--- src/rtl/sound_fx_player.sv ---
// Piezo sound-effect player: plays Perfect (two tones with a gap), Good and Miss effects
// as square waves, with priority-based preemption of the effect currently playing.
module sound_fx_player #(
    parameter int unsigned HALF_PERF1 = 23878,
    parameter int unsigned HALF_PERF2 = 18954,
    parameter int unsigned HALF_GOOD  = 28409,
    parameter int unsigned HALF_MISS  = 113636,
    parameter int unsigned TONE_LEN   = 4000000,
    parameter int unsigned GAP_LEN    = 500000
) (
    input  logic       i_Clk,
    input  logic       i_Rst,
    input  logic [1:0] i_Sound_Cmd,
    input  logic       i_Enable,
    output logic       o_Piezo,
    output logic       o_Busy,
    output logic [1:0] o_Cur_Cmd
);

    typedef enum logic [1:0] {StIdle, StTone1, StGap, StTone2} state_e;

    localparam logic [1:0] CmdPerfect = 2'd1;
    localparam logic [1:0] CmdGood    = 2'd2;
    localparam logic [1:0] CmdMiss    = 2'd3;

    localparam logic [31:0] HalfPerf1Last = 32'(HALF_PERF1 - 1);
    localparam logic [31:0] HalfPerf2Last = 32'(HALF_PERF2 - 1);
    localparam logic [31:0] HalfGoodLast  = 32'(HALF_GOOD - 1);
    localparam logic [31:0] HalfMissLast  = 32'(HALF_MISS - 1);
    localparam logic [31:0] ToneLast      = 32'(TONE_LEN - 1);
    localparam logic [31:0] MissToneLast  = 32'(2 * TONE_LEN - 1);
    localparam logic [31:0] GapLast       = 32'(GAP_LEN - 1);

    state_e      state_q, state_d;
    logic [31:0] half_cnt_q, half_cnt_d;
    logic [31:0] dur_cnt_q, dur_cnt_d;
    logic        piezo_q, piezo_d;
    logic        busy_q, busy_d;
    logic [1:0]  cur_q, cur_d;
    logic [31:0] half_last;
    logic [31:0] dur_last;
    logic        accept;

    // Higher value wins: Miss > Perfect > Good.
    function automatic logic [1:0] prio(input logic [1:0] cmd);
        case (cmd)
            CmdMiss:    return 2'd3;
            CmdPerfect: return 2'd2;
            CmdGood:    return 2'd1;
            default:    return 2'd0;
        endcase
    endfunction

    always_comb begin
        half_last = HalfMissLast;
        case (cur_q)
            CmdPerfect: half_last = (state_q == StTone2) ? HalfPerf2Last : HalfPerf1Last;
            CmdGood:    half_last = HalfGoodLast;
            default:    half_last = HalfMissLast;
        endcase

        if (state_q == StGap) begin
            dur_last = GapLast;
        end else if (cur_q == CmdMiss) begin
            dur_last = MissToneLast;
        end else begin
            dur_last = ToneLast;
        end
    end

    assign accept = (i_Sound_Cmd != 2'd0) &&
                    ((state_q == StIdle) || (prio(i_Sound_Cmd) >= prio(cur_q)));

    always_comb begin
        state_d    = state_q;
        half_cnt_d = half_cnt_q;
        dur_cnt_d  = dur_cnt_q;
        piezo_d    = piezo_q;
        cur_d      = cur_q;

        if (!i_Enable) begin
            state_d    = StIdle;
            half_cnt_d = '0;
            dur_cnt_d  = '0;
            piezo_d    = 1'b0;
            cur_d      = 2'd0;
        end else if (accept) begin
            // Checked before the end-of-effect path so a last-cycle command restarts seamlessly.
            state_d    = StTone1;
            half_cnt_d = '0;
            dur_cnt_d  = '0;
            piezo_d    = 1'b0;
            cur_d      = i_Sound_Cmd;
        end else begin
            case (state_q)
                StTone1, StTone2: begin
                    if (half_cnt_q == half_last) begin
                        half_cnt_d = '0;
                        piezo_d    = ~piezo_q;
                    end else begin
                        half_cnt_d = half_cnt_q + 32'd1;
                    end

                    if (dur_cnt_q == dur_last) begin
                        half_cnt_d = '0;
                        dur_cnt_d  = '0;
                        piezo_d    = 1'b0;
                        if ((state_q == StTone1) && (cur_q == CmdPerfect)) begin
                            state_d = StGap;
                        end else begin
                            state_d = StIdle;
                            cur_d   = 2'd0;
                        end
                    end else begin
                        dur_cnt_d = dur_cnt_q + 32'd1;
                    end
                end
                StGap: begin
                    piezo_d = 1'b0;
                    if (dur_cnt_q == dur_last) begin
                        state_d    = StTone2;
                        half_cnt_d = '0;
                        dur_cnt_d  = '0;
                    end else begin
                        dur_cnt_d = dur_cnt_q + 32'd1;
                    end
                end
                default: begin
                    half_cnt_d = '0;
                    dur_cnt_d  = '0;
                    piezo_d    = 1'b0;
                    cur_d      = 2'd0;
                end
            endcase
        end

        busy_d = (state_d != StIdle);
    end

    always_ff @(posedge i_Clk or negedge i_Rst) begin
        if (!i_Rst) begin
            state_q    <= StIdle;
            half_cnt_q <= '0;
            dur_cnt_q  <= '0;
            piezo_q    <= 1'b0;
            busy_q     <= 1'b0;
            cur_q      <= 2'd0;
        end else begin
            state_q    <= state_d;
            half_cnt_q <= half_cnt_d;
            dur_cnt_q  <= dur_cnt_d;
            piezo_q    <= piezo_d;
            busy_q     <= busy_d;
            cur_q      <= cur_d;
        end
    end

    assign o_Piezo   = piezo_q;
    assign o_Busy    = busy_q;
    assign o_Cur_Cmd = cur_q;

endmodule

--- config.mk ---
export PLATFORM = asap7
export DESIGN_NAME = sound_fx_player
export DESIGN_NICKNAME = d
export VERILOG_FILES = /design/src/rtl/sound_fx_player.sv
export SDC_FILE = /design/constraint.sdc
export NUM_CORES = 1
export LEC_CHECK = 0
export BUFFER_PORTS_ARGS = -buffer_cell BUFx2_ASAP7_75t_R
export CAP_MARGIN = 20
export CORE_MARGIN = 0.5
export CORE_UTILIZATION = 50
export CORNER = TC
export DETAILED_ROUTE_END_ITERATION = 10
export PLACE_DENSITY = 0.68
export SLEW_MARGIN = 5
export SYNTH_ARGS = -nofsm -noshare
export SYNTH_HDL_FRONTEND = slang
export SYNTH_SLANG_ARGS = --single-unit
--- constraint.sdc ---
# times in ps, capacitances in fF
create_clock -name i_Clk -period 1125 [get_ports i_Clk]
set_input_delay 168.75 -clock i_Clk [delete_from_list [all_inputs] [get_ports i_Clk]]
set_output_delay 168.75 -clock i_Clk [all_outputs]
set_load 10 [all_outputs]
==> results of run 1 <==
state kept, by name (all words and copies together), names as in the netlist:
name	cells
dur_cnt_q	32
o_Busy	1
half_cnt_q	32
o_Cur_Cmd	2
o_Piezo	1
state_q	2
kinds of logic after synthesis:
family                    after synthesis
DFF                                    70
other                                   1
AOI/OAI and AO/OA                     106
and+or+nand+nor                       201
buffers and inverters                  62
xor gates and xnor gates               11
where the power goes:
| part | switching [W] | leakage (nW) | internal (W) |
|---|---|---|---|
| logic | 0.00000661 | 38.0 | 0.00000260 |
| clock network | 0.0000288 | 1.98 | 0.0000208 |
| registers | 0.000000978 | 9.91 | 0.0000405 |
| total | 0.0000364 | 49.9 | 0.0000639 |
placed cells by master (no fill, tap or decap), types with 2 or more instances in the layout:
cell type	instances
AND2x2	18
AND3x1	34
AND4x1	8
AND5x1	4
AO21x1	19
AO31x2	3
AO32x1	3
AOI21x1	2
BUFx2	8
BUFx4	9
DFFASRHQNx1	70
INVx1	37
INVx3	3
NAND2x1	28
NOR2x1	15
OA211x2	29
OA21x2	13
OAI21x1	31
OR2x2	20
OR3x1	42
OR4x1	20
OR5x1	10
TIEHIx1	70
XNOR2x2	5
XOR2x2	6
area by class of cell:
| type | count | share of cell area (%) |
|---|---|---|
| clock buffers | 10 | 1.633 |
| well taps | 82 | 3.479 |
| repair buffers | 9 | 0.9758 |
| flip-flops and latches | 70 | 38.61 |
| multi-input cells | 318 | 47.35 |
| tie cells | 70 | 4.455 |
| clock inverters | 6 | 1.061 |
| inverters | 38 | 2.440 |
final timing paths:
kind,to,slack [ps],startpoint,cells after the start
min in group asynchronous,dur_cnt_q[27],153,i_Rst,2
worst max register to register,half_cnt_q[16],561,state_q[0],7
worst min register to register,dur_cnt_q[9],73,dur_cnt_q[9],2
worst min-delay path,dur_cnt_q[9],73,dur_cnt_q[9],2
max in group asynchronous,half_cnt_q[3],923,i_Rst,2
worst max-delay path,half_cnt_q[16],561,state_q[0],7
per-layer routing:
metal	wire (um)	up-vias	part of all wire, %
M7	0	-	0
M6	0	0	0
M5	24	0	2.2
M4	74	28	6.7
M3	607	182	55
M2	403	2489	36
M1	-	1682	-
worst reg2reg max path, stage delays in order (launching register included):
cell and delay, ps:
DFFASRHQNx1 98, INVx1 38, OA21x2 34, OR4x1 37, AO222x2 54, OA21x2 92, AO21x1 111, OA211x2 94
metrics by stage:
step                      area (um^2)  utilization [%]  instances  worst slack [ps]
after floorplan                 65.68                -        520             718.2
after global placement          66.88            54.31        587             544.5
after detailed placement        66.88            54.31        587             534.8
after CTS                       68.73            55.81        603             557.4
after global routing            68.73            55.81        603             537.6
final                           68.73            55.81        603             561.4
==> results.py, run 1 <==
metrics = {
    "run_status": {
        "status": "completed",
    },
    "sta": {
        "slew_viol_final": 0,
        "fin_crit_sh_pct": 50.10,
        "worst_pin_slew_ps": 219.3,
        "skew_ps": 4.424,
        "fmax_mhz": 1774,
        "rsz0062_at_grt": "false",
        "hold_viol_final": 0,
        "setup_violations": 0,
        "min_period_ps": 563.6,
        "whs_ps": 72.99,
        "finalSetupTns_ps": 0,
        "relSlewSlack_pct": 31.46,
    },
    "global_route": {
        "grt_max_degree": 71,
        "grt-ovfl-total": 0,
        "grt_pass1_vias": 4111,
        "grt_pass1_wl_um": 1839,
        "gr-usage-all-layers_pct": 9.585,
        "grt.m2_usage_pct": 21.02,
        "grt-busiest-layer": "M2",
        "gr-usage-m4_pct": 2.142,
        "m3_usage_pct": 20.73,
    },
    "placement": {
        "dp_hpwl_um": 760,
        "io_buffers": 8,
        "routabilityCongestion": 0.5120,
    },
    "layout": {
        "seq_area_um2": 26.54,
        "nFillCells": 694,
        "syn2layout_area_growth_pct": 9.679,
        "nets": 521,
        "diodes": 0,
        "drive_gt1_share_pct": 23.61,
        "multi_input_area_um2": 32.54,
    },
    "die": {
        "dieArea_um2": 148.7,
        "fp.coreArea_um2": 123.1,
        "rows": 41,
        "io_pins": 9,
        "dieHeight_um": 12.20,
        "die_width_um": 12.20,
        "start_util_pct": 50.89,
    },
    "cts": {
        "cts_tree": "done",
        "cts_root_buf": "BUFx4",
        "clock_tree.htree_level_count": 3,
        "cts_sinks": 70,
        "holdBufCountCts": 0,
        "clockBufferDepth": 2,
        "clkTransAtPathRegs_ps": 24,
        "numCtsBuffers": 9,
        "clk_latency_ps": 65,
        "cts_setup_buffers": 0,
        "cts_resized": 0,
    },
    "synth": {
        "syn_area_um2": 62.67,
        "synth_top_area_share_pct": 42.35,
        "synth.largest_area_cell": "DFFASRHQNx1",
        "synth_common_cells": "DFFASRHQNx1 (70), OR3x1 (42), INVx1 (37)",
        "postSynthAreaPerCell_um2": 0.1389,
        "yosysSeqAreaShare_pct": 42.35,
        "ys_types": 34,
        "synth-compound-area-share_pct": 19.61,
        "synth_comb_area_leader": "simple AND/OR/NAND/NOR gates",
        "ys_seq_elements": 70,
        "yosys_warnings": 1,
        "synth-simple-area-share_pct": 29.50,
        "netlist_instances": 451,
        "synth_fa_ha_area_share_pct": 0,
        "synth.area.top_cells": "DFFASRHQNx1 (42%), OR3x1 (5.9%), OAI21x1 (5.8%)",
        "synth_ff_type": "DFFASRHQNx1",
        "async_flop_share_pct": 100.0,
        "synth_most_common_cell": "DFFASRHQNx1",
        "synthXorXnorAreaFrac_pct": 2.815,
    },
    "setup_path": {
        "path_class": "flop to flop",
        "crit_path_frequent_cell": "OA21x2",
        "arrival_ps": 620,
        "cp-start-kind": "flop",
        "crit_buf_inv": 1,
        "crit_fanout": 48,
        "cp-end-kind": "flop",
        "max_stage_delay_ps": 110,
        "cp.required_ps": 1182,
        "cpMaxStageDelayCell": "AO21x1",
        "crit_family": "compound AO/OA/AOI/OAI gates",
        "crit_chain": "INVx1 -> OA21x2 -> OR4x1 -> AO222x2 -> OA21x2 -> AO21x1 -> OA211x2",
    },
    "pwr": {
        "finalPower_w": 0.0001003,
        "ir_drop_uv": 1032,
        "cellPowerDensity_nw_per_um2": 1459,
        "leakagePower_nw": 49.94,
    },
    "routing": {
        "first_iter_violations": 106,
        "drt_wl_total_um": 1109,
        "wl_per_cell_um": 1.839,
        "drcViolationCount": 0,
        "dr.pass1.iters": 4,
        "dr_total_vias": 4381,
        "drtAntennaViolNets": 0,
        "via_per_inst": 7.265,
    },
    "run": {
        "maxCapViolations": 0,
    },
    "worst_hold_path": {
        "min-delay-path-class": "flop to flop",
    },
}
Note: power is estimated with default switching activity, not from simulation.
==> run 2, diff against run 1 <==
--- a/config.mk
+++ b/config.mk
@@ -11,7 +11,7 @@
 export CORE_UTILIZATION = 50
 export CORNER = TC
 export DETAILED_ROUTE_END_ITERATION = 10
-export PLACE_DENSITY = 0.68
+export PLACE_DENSITY = 0.71
 export SLEW_MARGIN = 5
 export SYNTH_ARGS = -nofsm -noshare
 export SYNTH_HDL_FRONTEND = slang
==> constraint.sdc (replaced) <==
# times in ps, capacitances in fF
create_clock -name i_Clk -period 470 [get_ports i_Clk]
set_input_delay 70.5 -clock i_Clk [delete_from_list [all_inputs] [get_ports i_Clk]]
set_output_delay 70.5 -clock i_Clk [all_outputs]
set_load 10 [all_outputs]
==> run 2 against run 1 <==
Clock skew about the same; die area unchanged; setup slack got worse by 520 ps; utilization increased by 0.52 points; via count increased by 2.5%; first-iteration DRC count increased by 25%; clock power increased to 2.5 times the previous value; total power increased by 150%; register-to-register slack got worse by 520 ps; critical path type unchanged; critical endpoint is now half_cnt_q[24].
==> results.py, run 2 (synthesis results as in run 1) <==
metrics = {
    "cts": {
        "numCtsBuffers": 9,
        "cts_setup_buffers": 0,
        "clkTransAtPathRegs_ps": 23,
        "cts_resized": 0,
        "clk_latency_ps": 63,
        "clockBufferDepth": 2,
        "holdBufCountCts": 0,
        "cts_root_buf": "BUFx4",
        "cts_sinks": 70,
        "clock_tree.htree_level_count": 3,
        "cts_tree": "done",
    },
    "placement": {
        "io_buffers": 8,
        "routabilityCongestion": 0.5321,
        "dpl.cell_count": 593,
        "place_area_um2": 67.58,
        "dp_hpwl_um": 782,
    },
    "sta": {
        "slew_viol_final": 0,
        "hold_viol_final": 0,
        "finalSetupTns_ps": 0,
        "fmax_mhz": 2355,
        "min_period_ps": 424.7,
        "fin_crit_sh_pct": 90.36,
        "relSlewSlack_pct": 35.56,
        "setup_violations": 0,
        "skew_ps": 4.382,
        "rsz0062_at_grt": "false",
        "worst_pin_slew_ps": 206.2,
    },
    "pwr": {
        "ir_drop_uv": 3018,
        "cellPowerDensity_nw_per_um2": 3585,
        "leakagePower_nw": 51.70,
    },
    "die": {
        "start_util_pct": 50.89,
        "rows": 41,
        "dieHeight_um": 12.20,
        "io_pins": 9,
        "fp.coreArea_um2": 123.1,
        "die_width_um": 12.20,
        "dieArea_um2": 148.7,
    },
    "routing": {
        "dr_total_vias": 4490,
        "wl_per_cell_um": 1.836,
        "drtAntennaViolNets": 0,
        "first_iter_violations": 133,
        "via_per_inst": 7.373,
        "drt_wl_total_um": 1118,
        "drcViolationCount": 0,
        "wl_m3_um": 592,
        "dr_wl_m4_um": 64,
        "wirelength_m2_um": 438,
        "dr.pass1.iters": 4,
    },
    "setup_path": {
        "cp.required_ps": 516,
        "cp-end-kind": "flop",
        "cp-start-kind": "flop",
        "path_class": "flop to flop",
        "crit_fanout": 47,
        "arrival_ps": 471,
    },
    "global_route": {
        "grt-ovfl-total": 0,
        "grt_pass1_wl_um": 1860,
        "grt_pass1_vias": 4080,
        "gr-usage-all-layers_pct": 9.559,
        "grt_max_degree": 48,
    },
    "layout": {
        "final_core_util_pct": 56.33,
        "final_cells": 609,
        "nFillCells": 662,
        "diodes": 0,
        "drive_gt1_share_pct": 24.48,
        "final_cell_mix": "DFFASRHQNx1 (70), TIEHIx1 (70), OR3x1 (42)",
        "nets": 527,
        "final_area_um2": 69.37,
        "top_regs": "dur_cnt_q (32), half_cnt_q (32)",
        "syn2layout_area_growth_pct": 10.70,
    },
    "run_status": {
        "status": "completed",
    },
    "run": {
        "maxCapViolations": 0,
    },
    "worst_hold_path": {
        "min-delay-path-class": "primary input to flop",
    },
}
[run 2: through the flow]
| step | worst slack [ps] | hold WS, ps | total power [W] |
|---|---|---|---|
| floorplan | 66.62 | 49.34 | 0.0001193 |
| global placement | 59.74 | 73.13 | 0.0001251 |
| detailed placement | 56.60 | 73.40 | 0.0001254 |
| CTS | 50.56 | 30.97 | 0.0002495 |
| global route | 36.23 | 27.32 | 0.0002587 |
| finish | 45.29 | 32.21 | 0.0002487 |
[run 2: final cells by class]
| cell class | count | area, um^2 | area share (%) |
|---|---|---|---|
| tie cells | 70 | 3.062 | 4.414 |
| well taps | 82 | 2.391 | 3.447 |
| inverters | 38 | 1.677 | 2.417 |
| repair buffers | 15 | 1.371 | 1.976 |
| clock buffers | 14 | 1.648 | 2.375 |
| flip-flops and latches | 70 | 26.54 | 38.25 |
| clock inverters | 2 | 0.1458 | 0.2102 |
| multi-input cells | 318 | 32.54 | 46.91 |
[run 2: final timing paths]
kind                                start             end  slack [ps]  depth (start not counted)
min reg2reg                  dur_cnt_q[3]    dur_cnt_q[3]          73                          2
max                            state_q[0]  half_cnt_q[24]          45                          8
max in group asynchronous           i_Rst  half_cnt_q[30]         317                          2
min                        i_Sound_Cmd[0]    o_Cur_Cmd[0]          32                          2
max reg2reg                    state_q[0]  half_cnt_q[24]          45                          8
min in group asynchronous           i_Rst   dur_cnt_q[29]          47                          1
[run 2: critical path, stage by stage (launching register included)]
cell and delay [ps]:
DFFASRHQNx1 95, INVx1 36, OA211x2 41, AO32x1 34, NAND3x1 37, OA21x2 37, BUFx6f 35, OA31x2 47
OA21x2 21
[run 2: where the power goes]
part | switching, W | internal (W)
combinational | 0.0000170 | 0.00000690
clock | 0.0000613 | 0.0000649
sequential | 0.00000143 | 0.0000971
[run 2: per-layer routing]
layer,vias up,share of wire [%],GRT usage (%)
M1,1694,-,-
M2,2573,39,22.52
M3,198,53,19.64
M4,23,5.7,1.821
M5,2,2.1,2.947
M6,0,0,0
M7,-,0,0
